<file path="config.mk">
export PLATFORM = asap7
export DESIGN_NAME = pipeline_hazard_ctrl
export DESIGN_NICKNAME = d
export VERILOG_FILES = /design/src/rtl/pipeline_hazard_ctrl.sv
export SDC_FILE = /design/constraint.sdc
export NUM_CORES = 1
export LEC_CHECK = 0
export BUFFER_PORTS_ARGS = -buffer_cell BUFx4_ASAP7_75t_R
export CAP_MARGIN = 20
export CORE_MARGIN = 2.5
export CORE_UTILIZATION = 38
export CORNER = BC
export CTS_BUF_LIST = BUFx16f_ASAP7_75t_R
export CTS_CLUSTER_DIAMETER = 25
export CTS_CLUSTER_SIZE = 10
export DETAILED_ROUTE_END_ITERATION = 12
export PLACE_DENSITY = 0.77
export SYNTH_ARGS = -nofsm -noshare
export SYNTH_HDL_FRONTEND = slang
export SYNTH_SLANG_ARGS = --single-unit
</file>
<file path="constraint.sdc">
# times in ps, capacitances in fF
create_clock -name clk -period 200 [get_ports clk]
set_input_delay 40 -clock clk [delete_from_list [all_inputs] [get_ports clk]]
set_output_delay 40 -clock clk [all_outputs]
set_load 3 [all_outputs]
</file>
<file path="src/rtl/pipeline_hazard_ctrl.sv">
// Stall/flush sequencer for the 5-stage RV32IM pipe; strobes are combinational (0-cycle), state/counter registered.
// dmem busywait freezes everything; optional stall counter built only when HAZARD_PERF_CNT_EN is defined.
module pipeline_hazard_ctrl #(
    parameter int MUL_LATENCY = 1,
    parameter int DIV_LATENCY = 33,
    parameter int CNT_W       = 6
) (
    input  logic        clk,
    input  logic        rst,
    input  logic        imem_busywait,
    input  logic        dmem_busywait,
    input  logic [4:0]  id_rs1_addr,
    input  logic [4:0]  id_rs2_addr,
    input  logic        id_uses_rs1,
    input  logic        id_uses_rs2,
    input  logic        ex_mem_read,
    input  logic [4:0]  ex_dest_addr,
    input  logic        ex_branch_taken,
    input  logic        ex_muldiv_valid,
    input  logic        ex_is_div,
    output logic        pc_en,
    output logic        if_id_en,
    output logic        id_ex_en,
    output logic        ex_mem_en,
    output logic        mem_wb_en,
    output logic        if_id_flush,
    output logic        id_ex_flush,
    output logic        ex_mem_flush,
    output logic        md_start,
    output logic        md_done,
    output logic [31:0] stall_cycles
);

    typedef enum logic [0:0] {
        RUN     = 1'b0,
        MD_WAIT = 1'b1
    } state_t;

    localparam logic [CNT_W-1:0] MUL_LAT = CNT_W'(MUL_LATENCY);
    localparam logic [CNT_W-1:0] DIV_LAT = CNT_W'(DIV_LATENCY);
    localparam logic [CNT_W-1:0] ONE     = CNT_W'(1);

    state_t           state, state_nxt;
    logic [CNT_W-1:0] cnt, cnt_nxt;
    logic [CNT_W-1:0] md_lat;
    logic             md_stall;
    logic             load_use;

    assign md_lat = ex_is_div ? DIV_LAT : MUL_LAT;

    assign load_use = ex_mem_read && (ex_dest_addr != 5'd0) &&
                      ((id_uses_rs1 && (id_rs1_addr == ex_dest_addr)) ||
                       (id_uses_rs2 && (id_rs2_addr == ex_dest_addr)));

    always_ff @(posedge clk or negedge rst) begin
        if (!rst) begin
            state <= RUN;
            cnt   <= '0;
        end else begin
            state <= state_nxt;
            cnt   <= cnt_nxt;
        end
    end

    // Occupancy FSM: a frozen pipe (dmem busywait) holds state and counter untouched.
    always_comb begin
        state_nxt = state;
        cnt_nxt   = cnt;
        md_stall  = 1'b0;
        md_start  = 1'b0;
        md_done   = 1'b0;
        if (rst && !dmem_busywait) begin
            case (state)
                RUN: begin
                    if (ex_muldiv_valid) begin
                        md_start = 1'b1;
                        if (md_lat > ONE) begin
                            md_stall  = 1'b1;
                            cnt_nxt   = md_lat - ONE;
                            state_nxt = MD_WAIT;
                        end else begin
                            md_done = 1'b1;
                        end
                    end
                end
                MD_WAIT: begin
                    if (cnt > ONE) begin
                        md_stall = 1'b1;
                        cnt_nxt  = cnt - ONE;
                    end else begin
                        md_done   = 1'b1;
                        cnt_nxt   = '0;
                        state_nxt = RUN;
                    end
                end
                default: begin
                    state_nxt = RUN;
                    cnt_nxt   = '0;
                end
            endcase
        end
    end

    // Strobe priority: dmem freeze > mul/div stall > branch redirect > load-use > imem wait.
    always_comb begin
        pc_en        = 1'b0;
        if_id_en     = 1'b0;
        id_ex_en     = 1'b0;
        ex_mem_en    = 1'b0;
        mem_wb_en    = 1'b0;
        if_id_flush  = 1'b0;
        id_ex_flush  = 1'b0;
        ex_mem_flush = 1'b0;
        if (rst && !dmem_busywait) begin
            pc_en     = 1'b1;
            if_id_en  = 1'b1;
            id_ex_en  = 1'b1;
            ex_mem_en = 1'b1;
            mem_wb_en = 1'b1;
            if (md_stall) begin
                pc_en        = 1'b0;
                if_id_en     = 1'b0;
                id_ex_en     = 1'b0;
                ex_mem_flush = 1'b1;
            end else if (ex_branch_taken) begin
                if_id_flush = 1'b1;
                id_ex_flush = 1'b1;
            end else if (load_use) begin
                pc_en       = 1'b0;
                if_id_en    = 1'b0;
                id_ex_flush = 1'b1;
            end else if (imem_busywait) begin
                pc_en       = 1'b0;
                if_id_flush = 1'b1;
            end
        end
    end

`ifdef HAZARD_PERF_CNT_EN
    logic [31:0] stall_cnt;

    always_ff @(posedge clk or negedge rst) begin
        if (!rst) begin
            stall_cnt <= '0;
        end else if (!pc_en && (stall_cnt != 32'hFFFF_FFFF)) begin
            stall_cnt <= stall_cnt + 32'd1;
        end
    end

    assign stall_cycles = stall_cnt;
`else
    assign stall_cycles = 32'h0;
`endif

endmodule
</file>
# Word-level counts from Yosys, hierarchy flattened
# Index checks and enable logic that the tools add are counted.
# word_totals
reg_bits	7
inputBits	25
out_inout_bits	42
elab_cells	61
# classes
add_sub_neg	2
n_lt_le_gt_ge	2
eq_ne	4
muxes	41
bitwise_logic	1
reduce_logical	9
# op_table
operator	count
1-bit two-way mux	34
6-bit two-way mux	4
6-bit by 1-bit > comparator with 1-bit output (second input constant)	2
6-bit one-hot mux with 2 select lines	1
6-bit by 1-bit subtractor with 6-bit output (second input constant)	2
5-bit == test	2
1-bit logical AND	5
5-bit nonzero test	1
2-bit inequality test (second input constant)	2
1-bit one-hot mux with 2 select lines	2
3-bit AND reduction	1
1-bit logical NOT	1
1-bit logical OR	1
1-bit inverter	1

# Depth between registers and ports, before layout
# Gate-level depths: netlist of the first run.
# logic_depth
depth_word	8
depth_mapped	7
mapped_depth_nobuf	6

# Worst setup path after synthesis of the first run
# OpenSTA, ideal clock, no wires.
# synth_timing
path_kind	register -> output
start	register cnt[1]
end	output port if_id_flush
arrival_time_ps	170.6
required_time_ps	160.0
path_slack_ps	-10.6
stages_incl_launch_ff	8
path_buffers	2
path_cell_list	DFFASRHQNx1 AND4x1 AO21x2 BUFx6f AND3x1 BUFx6f OA21x2 OA21x2
# synth_between
elab_chain_cells	6
# synth_lines
item	line	source
start, declared	44	logic [CNT_W-1:0] cnt, cnt_nxt;
start signal, assigned	61	cnt <= cnt_nxt;
6-bit by 1-bit > comparator with 1-bit output	87	if (cnt > ONE) begin
1-bit two-way mux	87	
1-bit one-hot mux with 2 select lines	73	case (state)
1-bit two-way mux	72	if (rst && !dmem_busywait) begin
1-bit two-way mux	120	if (md_stall) begin
1-bit two-way mux	114	if (rst && !dmem_busywait) begin
end, declared	26	output logic if_id_flush,
# Every way passes these cells.

# Final worst setup path of the first run
# Ends and elaborated chain as after synthesis.

==> metrics.md, run 1 <==
| Metric | Value |
|---|---|
| Run status | finished with violations |
| Violated checks | negative setup slack |
| Pleak | approximately 12 nW |
| Inst Count DP | 195 |
| Most used DFF post-synth | DFFASRHQNx1 |
| Top cells by area, synth | DFFASRHQNx1 (22%), BUFx2 (20%), XNOR2x2 (13%) |
| Diode count | 0 |
| Via count | between 900 and 1,000 |
| Final setup skew | around 0.74 ps |
| Synth unique cells | 25 |
| Root Buffer Master | BUFx16f |
| CTS tree | done |
| Clock Latency Late Sink | 26 ps |
| Synth warn | 1 |
| FP Rows | 20 |
| Mapped Avg Cell Area | between 0.1 and 0.15 sq um |
| Worst VDD drop | ~16 mV |
| RSZ-0062 raised after global routing | yes |
| DRT Wirelength | roughly 400 um |
| Syn Inst Count | 107 |
| Period utilization | 1.08 |
| Die width | 10.6 um |
| PD cells | approximately 29,000 nW/um^2 |
| Worst Hold Class | in -> async |
| # H-tree levels | 1 |
| Worst slew margin | 0.862 |
| Final Non-Filler Cells | around 200 |
| Fmax | approximately 4600 MHz |
| Largest net degree at the start of global routing | 8 |
| Fill cell count | 164 |
| Yosys top cell area share | 0.221 |
| Vias in the first global route | 1,011 |
| Die area | roughly 110 sq um |
| Flops & latches, synth | 7 |
| DPL Wire Length | ~340 um |
| Clk slew on worst S/H paths | around 5.6 ps |
| First-pass GRT wire length | ~570 um |
| Place WS | -20.8 ps |
| Worst flop-to-flop path startpoint | cnt[1] |
| FFs w/ async S/R, synth | 1.00 |
| Post-synth top cells | BUFx2 (33), XNOR2x2 (10), INVx1 (8), DFFASRHQNx1 (7) |
| P&R area growth vs syn | 57.1% |
| Area of the mapped netlist | roughly 12 sq um |
| Final worst slack | -16.8 ps |
| CP startpoint | cnt[1] |
| Share of cells above drive strength 1 | 0.479 |
| Die span in y | roughly 11 um |
| Arr. time, crit path | around 180 ps |
| Max clock buf depth | 2 |
| WP data required | ~160 ps |
| Final Hold Viols | 0 |
| Clock sink count | 7 |
| WL/cell | roughly 1.9 um |
| DR pass1 iterations | 2 |
| Util after Layout | 0.629 |
| Final setup viols | 4 |
| Final antenna-violating net count | 0 |
| Final net count | 191 |
| DR vias/cell | roughly 4.8 |
| Max-Cap Viols | 0 |
| Number of I/O pins | 67 |
| Post-route minimum period | approximately 220 ps |
| Placer Congestion | 0.472 |
| Worst-margin pin slew | approximately 44 ps |
| R2r setup slk | about 33 ps |
| Design Power | ~0.55 mW |
| CTS buffer count | 3 |
| Grt ovf | 0 |
| CORE AREA | 30.0 sq um |
| WHS | approximately 27 ps |
| Seq/Total Area, Yosys | 0.221 |
| Synth area leader | DFFASRHQNx1 |
| Max Slew Vio Count | 0 |
| Crit path max fanout | 5 |
| Total global-route track usage | 0.0412 |
| Most common cell in the netlist | BUFx2 |
| Crit. End Element | primary output |
| DRT iter0 DRCs | 19 |
| Drc violations | 0 |
| WS Path Type | reg -> out |
| Starting Density | 0.400 |
| Port-buffer cells | 34 |
| Startpoint Class | register |
cells in the final DEF, fill, tap and decap left out:
master       synthesis  routed
OR2x6                0       1
AO21x1               6       6
AND3x1               5       4
OR2x4                2       1
AO22x1               1       1
BUFx16f              0       3
BUFx4f               0      15
AND4x1               3       3
BUFx3                0      18
OA21x2               6       6
NOR2x1               2       2
OAI22x1              1       1
AOI21x1              4       4
OA211x2              1       1
BUFx12f              0       1
AND3x4               0       1
DFFASRHQNx1          7       7
AND2x2               2       2
TIELOx1              1      32
BUFx6f               2       4
AO21x2               1       1
NAND2x1              4       4
OR5x1                1       1
OAI21x1              3       3
INVx6                1       1
TIEHIx1              1       7
NAND3x1              1       1
INVx1                8       9
BUFx4                0      14
AO32x1               1       1
XNOR2x2             10      10
routing by layer:
layer / routed length, um / GRT usage / vias up
M2: 137 / 0.0809 / 486
M7: 0 / 0 / -
M1: - / - / 395
M6: 0 / 0 / 0
M5: 39 / 0.0236 / 0
M3: 158 / 0.0732 / 78
M4: 54 / 0.0255 / 33
sequential cells by signal, summed over array words and instances (netlist names):
name	flops
cnt	6
state	1
per-stage QoR:
stage	instance area, sq um	setup TNS [ps]
finish	18.9	-31.7
global route	18.9	-49.3
floorplan	13.6	-10.6
global placement	16.6	-55.3
detailed placement	16.6	-60.2
CTS	19.0	-39.9
repair_timing:
item,4_1_cts,5_1_grt
setup endpoints to repair,7,6
cloned,0,0
pin swaps,19,1
resized for setup,30,1
setup buffers,7,0
hold buffers,0,0
kinds of logic (layout without fill, tap and decap cells):
logic type,after synthesis,after routing,synth area share
compound gates,24,24,0.213
xor+xnor,10,10,0.133
buf+inv,44,65,0.263
flops,7,7,0.221
other cells,2,39,0.00727
simple gates,20,20,0.162
worst paths after layout:
check                               to  depth (start not counted)
max                        if_id_flush                          6
min                             cnt[0]                          2
max reg2reg                     cnt[5]                          7
min reg2reg                     cnt[4]                          2
max in group asynchronous       cnt[5]                          2
min in group clk                cnt[4]                          2
power breakdown:
group | switching (mW) | internal (mW)
logic | 0.129 | 0.159
registers | 0.0171 | 0.0774
clock network | 0.0315 | 0.137
area by class of cell:
cell class              count  area, sq um  area share
well taps                  40         1.17      0.0617
clock inverters             1       0.0437     0.00231
repair buffers             52         5.60       0.296
flip-flops and latches      7         2.65       0.140
multi-input cells          54         6.30       0.333
inverters                   9        0.467      0.0247
tie cells                  39         1.71      0.0903
clock buffers               3        0.962      0.0509
worst max-delay path, cell delays in order (launching register included):
cell	delay, ps
DFFASRHQNx1	41
AND4x1	24
AO21x2	18
AND3x4	21
OA21x2	16
OA21x2	16
BUFx6f	13
No activity file was read; power rests on OpenSTA's default activity.
==> run 2: changes to the inputs <==
Settings changed: RECOVER_POWER set to 100.
==> run 2 against run 1 <==
Against the previous run:
- the flow still finishes with violations (negative setup slack)
- cell count stayed put
- die area stayed put
- global-route usage stayed put
- first-iteration DRC count stayed put
- combinational power is 2% lower
- non-clock buffer count stayed put
- sequential share of layout area is 0.054 points higher
- register-to-register slack hardly changed
- setup slack hardly changed
- power is 0.94% lower
- via count stayed put
- largest cell class unchanged
- highest routed layer unchanged
==> metrics.md, run 2 (same netlist as run 1, synthesis figures left out) <==
| Metric | Value |
|---|---|
| Cell repeated most along the worst path | OA21x2 (unchanged) |
| Fmax | 4610 MHz (about the same) |
| DRT Wirelength | 389 um (unchanged) |
| Worst slew margin | 0.862 (unchanged) |
| Sequential share of power | 0.172 (was 0.171) |
| Max reg flops | 6 (unchanged) |
| DRT iter0 DRCs | 19 (unchanged) |
| M3 routed WL | 158 um (unchanged) |
| Final setup skew | 0.744 ps (unchanged) |
| Startpoint Class | register (unchanged) |
| M2 wire length | 137 um (unchanged) |
| P&R area growth vs syn | 56.5% (was 57.1%) |
| Number of I/O pins | 67 (unchanged) |
| DR pass1 iterations | 2 (unchanged) |
| Total global-route track usage | 0.0412 (unchanged) |
| CORE AREA | 30.0 sq um (unchanged) |
| Hold buffers post-CTS | 0 (unchanged) |
| Commonest cells after routing, fill and taps aside | TIELOx1 (32), BUFx4f (15), BUFx4 (14) (was TIELOx1 (32), BUFx3 (18), BUFx4f (15)) |
| Max incr delay on CP | 41 ps (about the same) |
| Internal | 0.369 mW (was 0.374 mW) |
| Pleak | 12.0 nW (was 12.2 nW) |
| Clock sink count | 7 (unchanged) |
| Via count | 992 (unchanged) |
| Top Registers | cnt x6, state x1 (unchanged) |
| Place WS | -20.8 ps (unchanged) |
| Run status | finished with violations (unchanged) |
| Clock power frac | 0.309 (was 0.306) |
| FP Rows | 20 (unchanged) |
| Final net count | 191 (unchanged) |
| Slowest stage cell on the critical path | DFFASRHQNx1 (unchanged) |
| Final worst slack | -16.8 ps (about the same) |
| WS Path Type | reg -> out (unchanged) |
| Critical path, cell by cell | AND4x1 -> AO21x2 -> AND3x4 -> OA21x2 -> OA21x2 -> BUFx6f (unchanged) |
| Die area | 113 sq um (unchanged) |
| Share of cells above drive strength 1 | 0.479 (unchanged) |
| Clk slew on worst S/H paths | 6 ps (about the same) |
| Final setup viols | 4 (unchanged) |
| Violated checks | negative setup slack (unchanged) |
| Root Buffer Master | BUFx16f (unchanged) |
| Fill cell count | 165 (was 164) |
| CTS tree | done (unchanged) |
| First-pass GRT wire length | 574 um (unchanged) |
| Worst VDD drop | 16.1 mV (was 16.4 mV) |
| Max Slew Vio Count | 0 (unchanged) |
| CTS buffer count | 3 (unchanged) |
| Port-buffer cells | 34 (unchanged) |
| Die span in y | 10.6 um (unchanged) |
| Max clock buf depth | 2 (unchanged) |
| M4 Routed Length | 54 um (unchanged) |
| Crit. End Element | primary output (unchanged) |
| Comb pwr share | 0.519 (was 0.523) |
| Final Hold Viols | 0 (unchanged) |
| DR vias/cell | 4.84 (unchanged) |
| Largest register by flop count | cnt (unchanged) |
| Crit path max-delay family | compound AO/OA/AOI/OAI gates (unchanged) |
| Setup TNS | -32.3 ps (was -31.7 ps) |
| Worst-margin pin slew | 44.2 ps (about the same) |
| # H-tree levels | 1 (unchanged) |
| Largest net degree at the start of global routing | 8 (unchanged) |
| Drc violations | 0 (unchanged) |
| PD cells | 29,000 nW/um^2 (was 29,200 nW/um^2) |
| Clock Latency Late Sink | 26 ps (about the same) |
| Sw Share | 0.325 (was 0.323) |
| Period utilization | 1.08 (about the same) |
| Placer Congestion | 0.472 (unchanged) |
| RSZ-0062 raised after global routing | yes (unchanged) |
| Final antenna-violating net count | 0 (unchanged) |
| Most common cell after layout, fill and taps aside | TIELOx1 (unchanged) |
| P_sw | 0.177 mW (was 0.178 mW) |
| Design Power | 0.547 mW (was 0.552 mW) |
| Vias in the first global route | 1,011 (unchanged) |
| Diode count | 0 (unchanged) |
| Crit path max fanout | 5 (unchanged) |
| WL/cell | 1.90 um (unchanged) |
| Post-route minimum period | 217 ps (about the same) |
| Grt ovf | 0 (unchanged) |
| CP bufs+invs | 1 (unchanged) |
| Arr. time, crit path | 177 ps (about the same) |
| Starting Density | 0.400 (unchanged) |
| Max-Cap Viols | 0 (unchanged) |
| Worst Hold Class | in -> async (unchanged) |
| DPL Wire Length | 342 um (unchanged) |
| Die width | 10.6 um (unchanged) |
| WP data required | 160 ps (about the same) |
-- run 2: cell count changes in the layout (fill, tap and decap cells not counted) --
| cell | delta |
|---|---|
| BUFx2 | +5 |
| BUFx3 | -5 |
-- run 2: power groups by stage --
stage,clock (mW),sequential (mW),combinational (mW)
after global routing,0.174,0.0958,0.297
after CTS,0.170,0.0949,0.300
after global placement,0,0.0950,0.247
after detailed placement,0,0.0953,0.251
after floorplan,0,0.103,0.184
final,0.169,0.0943,0.284
-- run 2: cell type report --
type,count,area [sq um],area share
Timing Repair Buffer,52,5.53,0.294
Tie cell,39,1.71,0.0906
Inverter,9,0.467,0.0248
Clock inverter,1,0.0437,0.00232
Clock buffer,3,0.962,0.0511
Sequential cell,7,2.65,0.141
Multi-Input combinational cell,54,6.30,0.335
Tap cell,40,1.17,0.0620
-- run 2: worst reg2reg max path, stage delays in order, from the launching register on --
cell         delay, ps
DFFASRHQNx1         40
BUFx2               18
AO21x2              20
BUFx3               16
BUFx2               19
AO21x1              21
AOI21x1              9
AO21x1              13
-- run 2: final timing paths --
kind | from | endpoint | slack [ps] | cells past startpoint
hold / removal | rst | cnt[0] | 30 | 2
max in group asynchronous | rst | cnt[5] | 161 | 2
setup / recovery | cnt[1] | if_id_flush | -17 | 6
min in group clk | cnt[4] | cnt[4] | 52 | 2
setup reg to reg | state | cnt[2] | 32 | 7
hold reg to reg | cnt[4] | cnt[4] | 52 | 2
-- run 2: stage by stage --
step | hold slack (ps) | std cells | area [sq um] | utilization
CTS | 27.0 | 206 | 19.0 | 0.633
finish | 30.5 | 205 | 18.8 | 0.627
floorplan | 23.1 | 144 | 13.6 | -
global route | 30.3 | 205 | 18.8 | 0.627
detailed placement | 51.1 | 195 | 16.6 | 0.554
global placement | 49.9 | 195 | 16.6 | 0.554
-- run 2: metal layers --
layer | vias up | share of wire | track usage
M4 | 33 | 0.14 | 0.0255
M6 | 0 | 0 | 0
M2 | 486 | 0.35 | 0.0809
M1 | 395 | - | -
M5 | 0 | 0.10 | 0.0236
M3 | 78 | 0.41 | 0.0732
M7 | - | 0 | 0
-- run 2: what timing repair did --
action / CTS / global route
setup endpoints to repair: 7 / 6
resized for setup: 30 / 1
setup buffers: 7 / 0
pin swaps: 19 / 1
==> run 3: changes to the inputs <==
Settings changed: CORE_UTILIZATION 38 to 43, PLACE_DENSITY 0.77 to 0.82.
Clock period 200 ps to 230 ps, I/O delays scaled along.
==> run 3 against run 2 <==
Against the previous run:
- the flow now finishes without violations
- wire length fell by 2.8%
- count of clock-buffer cells in the layout did not move
- combinational power fell by 23%
- cell count fell by 5.9%
- sequential power fell by 11%
- critical path depth did not move
- clock power fell by 13%
- clock skew barely moved
- cell area fell by 6.7%
- first-iteration DRC count rose by 32%
- sequential cell count did not move
- via count fell by 2.0%
- largest cell class unchanged
- highest routed layer unchanged
==> metrics.md, run 3 (same netlist as run 1, synthesis figures left out) <==
| Metric | Value |
|---|---|
| Pleak | 10.7 nW (was 12.0 nW) |
| # H-tree levels | 1 (unchanged) |
| CTS tree | done (unchanged) |
| M2 wire length | 139 um (was 137 um) |
| CORE AREA | 25.5 sq um (was 30.0 sq um) |
| Fill cell count | 148 (was 165) |
| Largest register by flop count | cnt (unchanged) |
| WL/cell | 1.96 um (was 1.90 um) |
| Grt ovf | 0 (unchanged) |
| Fmax | between 4000 and 5000 MHz |
| Drc violations | 0 (unchanged) |
| Starting Density | 0.472 (was 0.400) |
| Max-Cap Viols | 0 (unchanged) |
| Max clock buf depth | 2 (unchanged) |
| R2r setup slk | 67 ps (was 32 ps) |
| Final setup viols | 0 (was 4) |
| Commonest cells after routing, fill and taps aside | TIELOx1 (32), BUFx4 (26), XNOR2x2 (10) (was TIELOx1 (32), BUFx4f (15), BUFx4 (14)) |
| Critical path, cell by cell | AND4x1 -> AO21x2 -> AND3x4 -> BUFx3 -> OA21x2 -> BUFx4 (was AND4x1 -> AO21x2 -> AND3x4 -> OA21x2 -> OA21x2 -> BUFx6f) |
| Worst flop-to-flop path startpoint | cnt[5] (was state) |
| Design Power | 0.450 mW (was 0.547 mW) |
| M4 Routed Length | 47 um (was 54 um) |
| Port-buffer cells | 34 (unchanged) |
| Final antenna-violating net count | 0 (unchanged) |
| Max incr delay on CP | 44 ps (was 41 ps) |
| Final net count | 183 (was 191) |
| Placer Congestion | 0.487 (was 0.472) |
| Number of I/O pins | 67 (unchanged) |
| Via count | 972 (was 992) |
| DR pass1 iterations | 2 (unchanged) |
| Run status | finished, final reports clean (was finished with violations) |
| CP startpoint | cnt[5] (was cnt[1]) |
| Final worst slack | 3.50 ps (was -16.8 ps) |
| DPL Wire Length | 346 um (was 342 um) |
| Final setup skew | 0.794 ps (was 0.744 ps) |
| M3 routed WL | 151 um (was 158 um) |
| First-pass GRT wire length | 542 um (was 574 um) |
| Slowest stage cell on the critical path | DFFASRHQNx1 (unchanged) |
| Period utilization | 0.985 |
| Worst Hold Class | in -> async (unchanged) |
| CTS buffer count | 3 (unchanged) |
| Root Buffer Master | BUFx16f (unchanged) |
| Diode count | 0 (unchanged) |
| DR vias/cell | 5.04 (was 4.84) |
| Most common cell after layout, fill and taps aside | TIELOx1 (unchanged) |
| Max reg flops | 6 (unchanged) |
| Die area | 106 sq um (was 113 sq um) |
| Crit. End Element | primary output (unchanged) |
| DRT iter0 DRCs | 25 (was 19) |
| DRT Wirelength | 378 um (was 389 um) |
| FF-to-FF path depth | 6 (was 7) |
| Total global-route track usage | 0.0411 (was 0.0412) |
| RSZ-0062 raised after global routing | yes (unchanged) |
| Share of cells above drive strength 1 | 0.452 (was 0.479) |
| Final Hold Viols | 0 (unchanged) |
| Worst slew margin | 0.857 (was 0.862) |
| Worst VDD drop | 11.8 mV (was 16.1 mV) |
| Clk slew on worst S/H paths | 6 ps (about the same) |
| Worst-margin pin slew | 45.8 ps (was 44.2 ps) |
| PD cells | 25,600 nW/um^2 (was 29,000 nW/um^2) |
| WP data required | 184 ps (was 160 ps) |
| Die span in y | 10.3 um (was 10.6 um) |
| Largest net degree at the start of global routing | 9 (was 8) |
| Startpoint Class | register (unchanged) |
| Storage cell area | 2.65 sq um (unchanged) |
| Crit Reg-Reg Endpoint | cnt[1] (was cnt[2]) |
| Clock Latency Late Sink | 27 ps (was 26 ps) |
| Top Registers | cnt x6, state x1 (unchanged) |
| Arr. time, crit path | 181 ps (was 177 ps) |
| Vias in the first global route | 950 (was 1,011) |
| Crit path max fanout | 4 (was 5) |
| Clock sink count | 7 (unchanged) |
| WS Path Type | reg -> out (unchanged) |
| Max Slew Vio Count | 0 (unchanged) |
| FP Rows | 18 (was 20) |
| Die width | 10.3 um (was 10.6 um) |
| Place WS | -2.36 ps (was -20.8 ps) |
| Area of the multi-input gates | 6.24 sq um (was 6.30 sq um) |
| Post-route minimum period | around 230 ps |
| P&R area growth vs syn | 46.1% (was 56.5%) |
run 3: critical path, delay by kind of cell, from the launching register on:
family	cells	cell delay, ps
AOI/OAI and AO/OA	2	33
and+or+nand+nor	2	44
DFF	1	44
buffers and inverters	2	32
run 3: area by class of cell:
cell class | count | area share
clock buffers | 3 | 0.0548
clock inverters | 1 | 0.00249
inverters | 9 | 0.0266
multi-input cells | 54 | 0.355
flip-flops and latches | 7 | 0.151
well taps | 36 | 0.0598
tie cells | 39 | 0.0971
repair buffers | 44 | 0.253
run 3: per-stage QoR:
| stage | util | cell area [sq um] | setup TNS (ps) | cells | hold slack, ps |
|---|---|---|---|---|---|
| after floorplan | - | 13.6 | 0 | 144 | 29.1 |
| after global placement | 0.632 | 16.1 | -2.35 | 186 | 49.8 |
| after detailed placement | 0.632 | 16.1 | -4.14 | 186 | 50.1 |
| after CTS | 0.681 | 17.3 | 0 | 191 | 20.5 |
| after global routing | 0.690 | 17.6 | -0.175 | 193 | 20.3 |
| final | 0.690 | 17.6 | 0 | 193 | 21.0 |
run 3: power by group:
group          internal, mW  total (mW)  switching, mW
registers            0.0673      0.0837         0.0165
logic                 0.115       0.219          0.104
clock network         0.119       0.147         0.0282
total                 0.301       0.450          0.149
run 3: repair_timing:
action                                  4_1_cts  5_1_grt
gates resized for setup                       5        5
setup buffers                                 1        2
endpoints found under the setup margin        3        4
gates cloned                                  0        0
hold buffers                                  0        0
pin swaps                                     5       12
run 3: metal layers:
metal  up-vias  global-route usage  part of all wire
M1         379                   -                 -
M3          82              0.0669              0.40
M2         478              0.0803              0.37
M4          33              0.0303              0.12
M6           0                   0                 0
M5           0              0.0273              0.10
M7           -                   0                 0
run 3: worst max path at each step:
stage	slack, ps	cells after the start	endpoint
CTS	0.5	6	if_id_en
detailed placement	-2	8	id_ex_flush
finish	4	6	if_id_en
global placement	-2	8	id_ex_flush
global route	-0.2	6	if_id_en
floorplan	13	7	if_id_flush
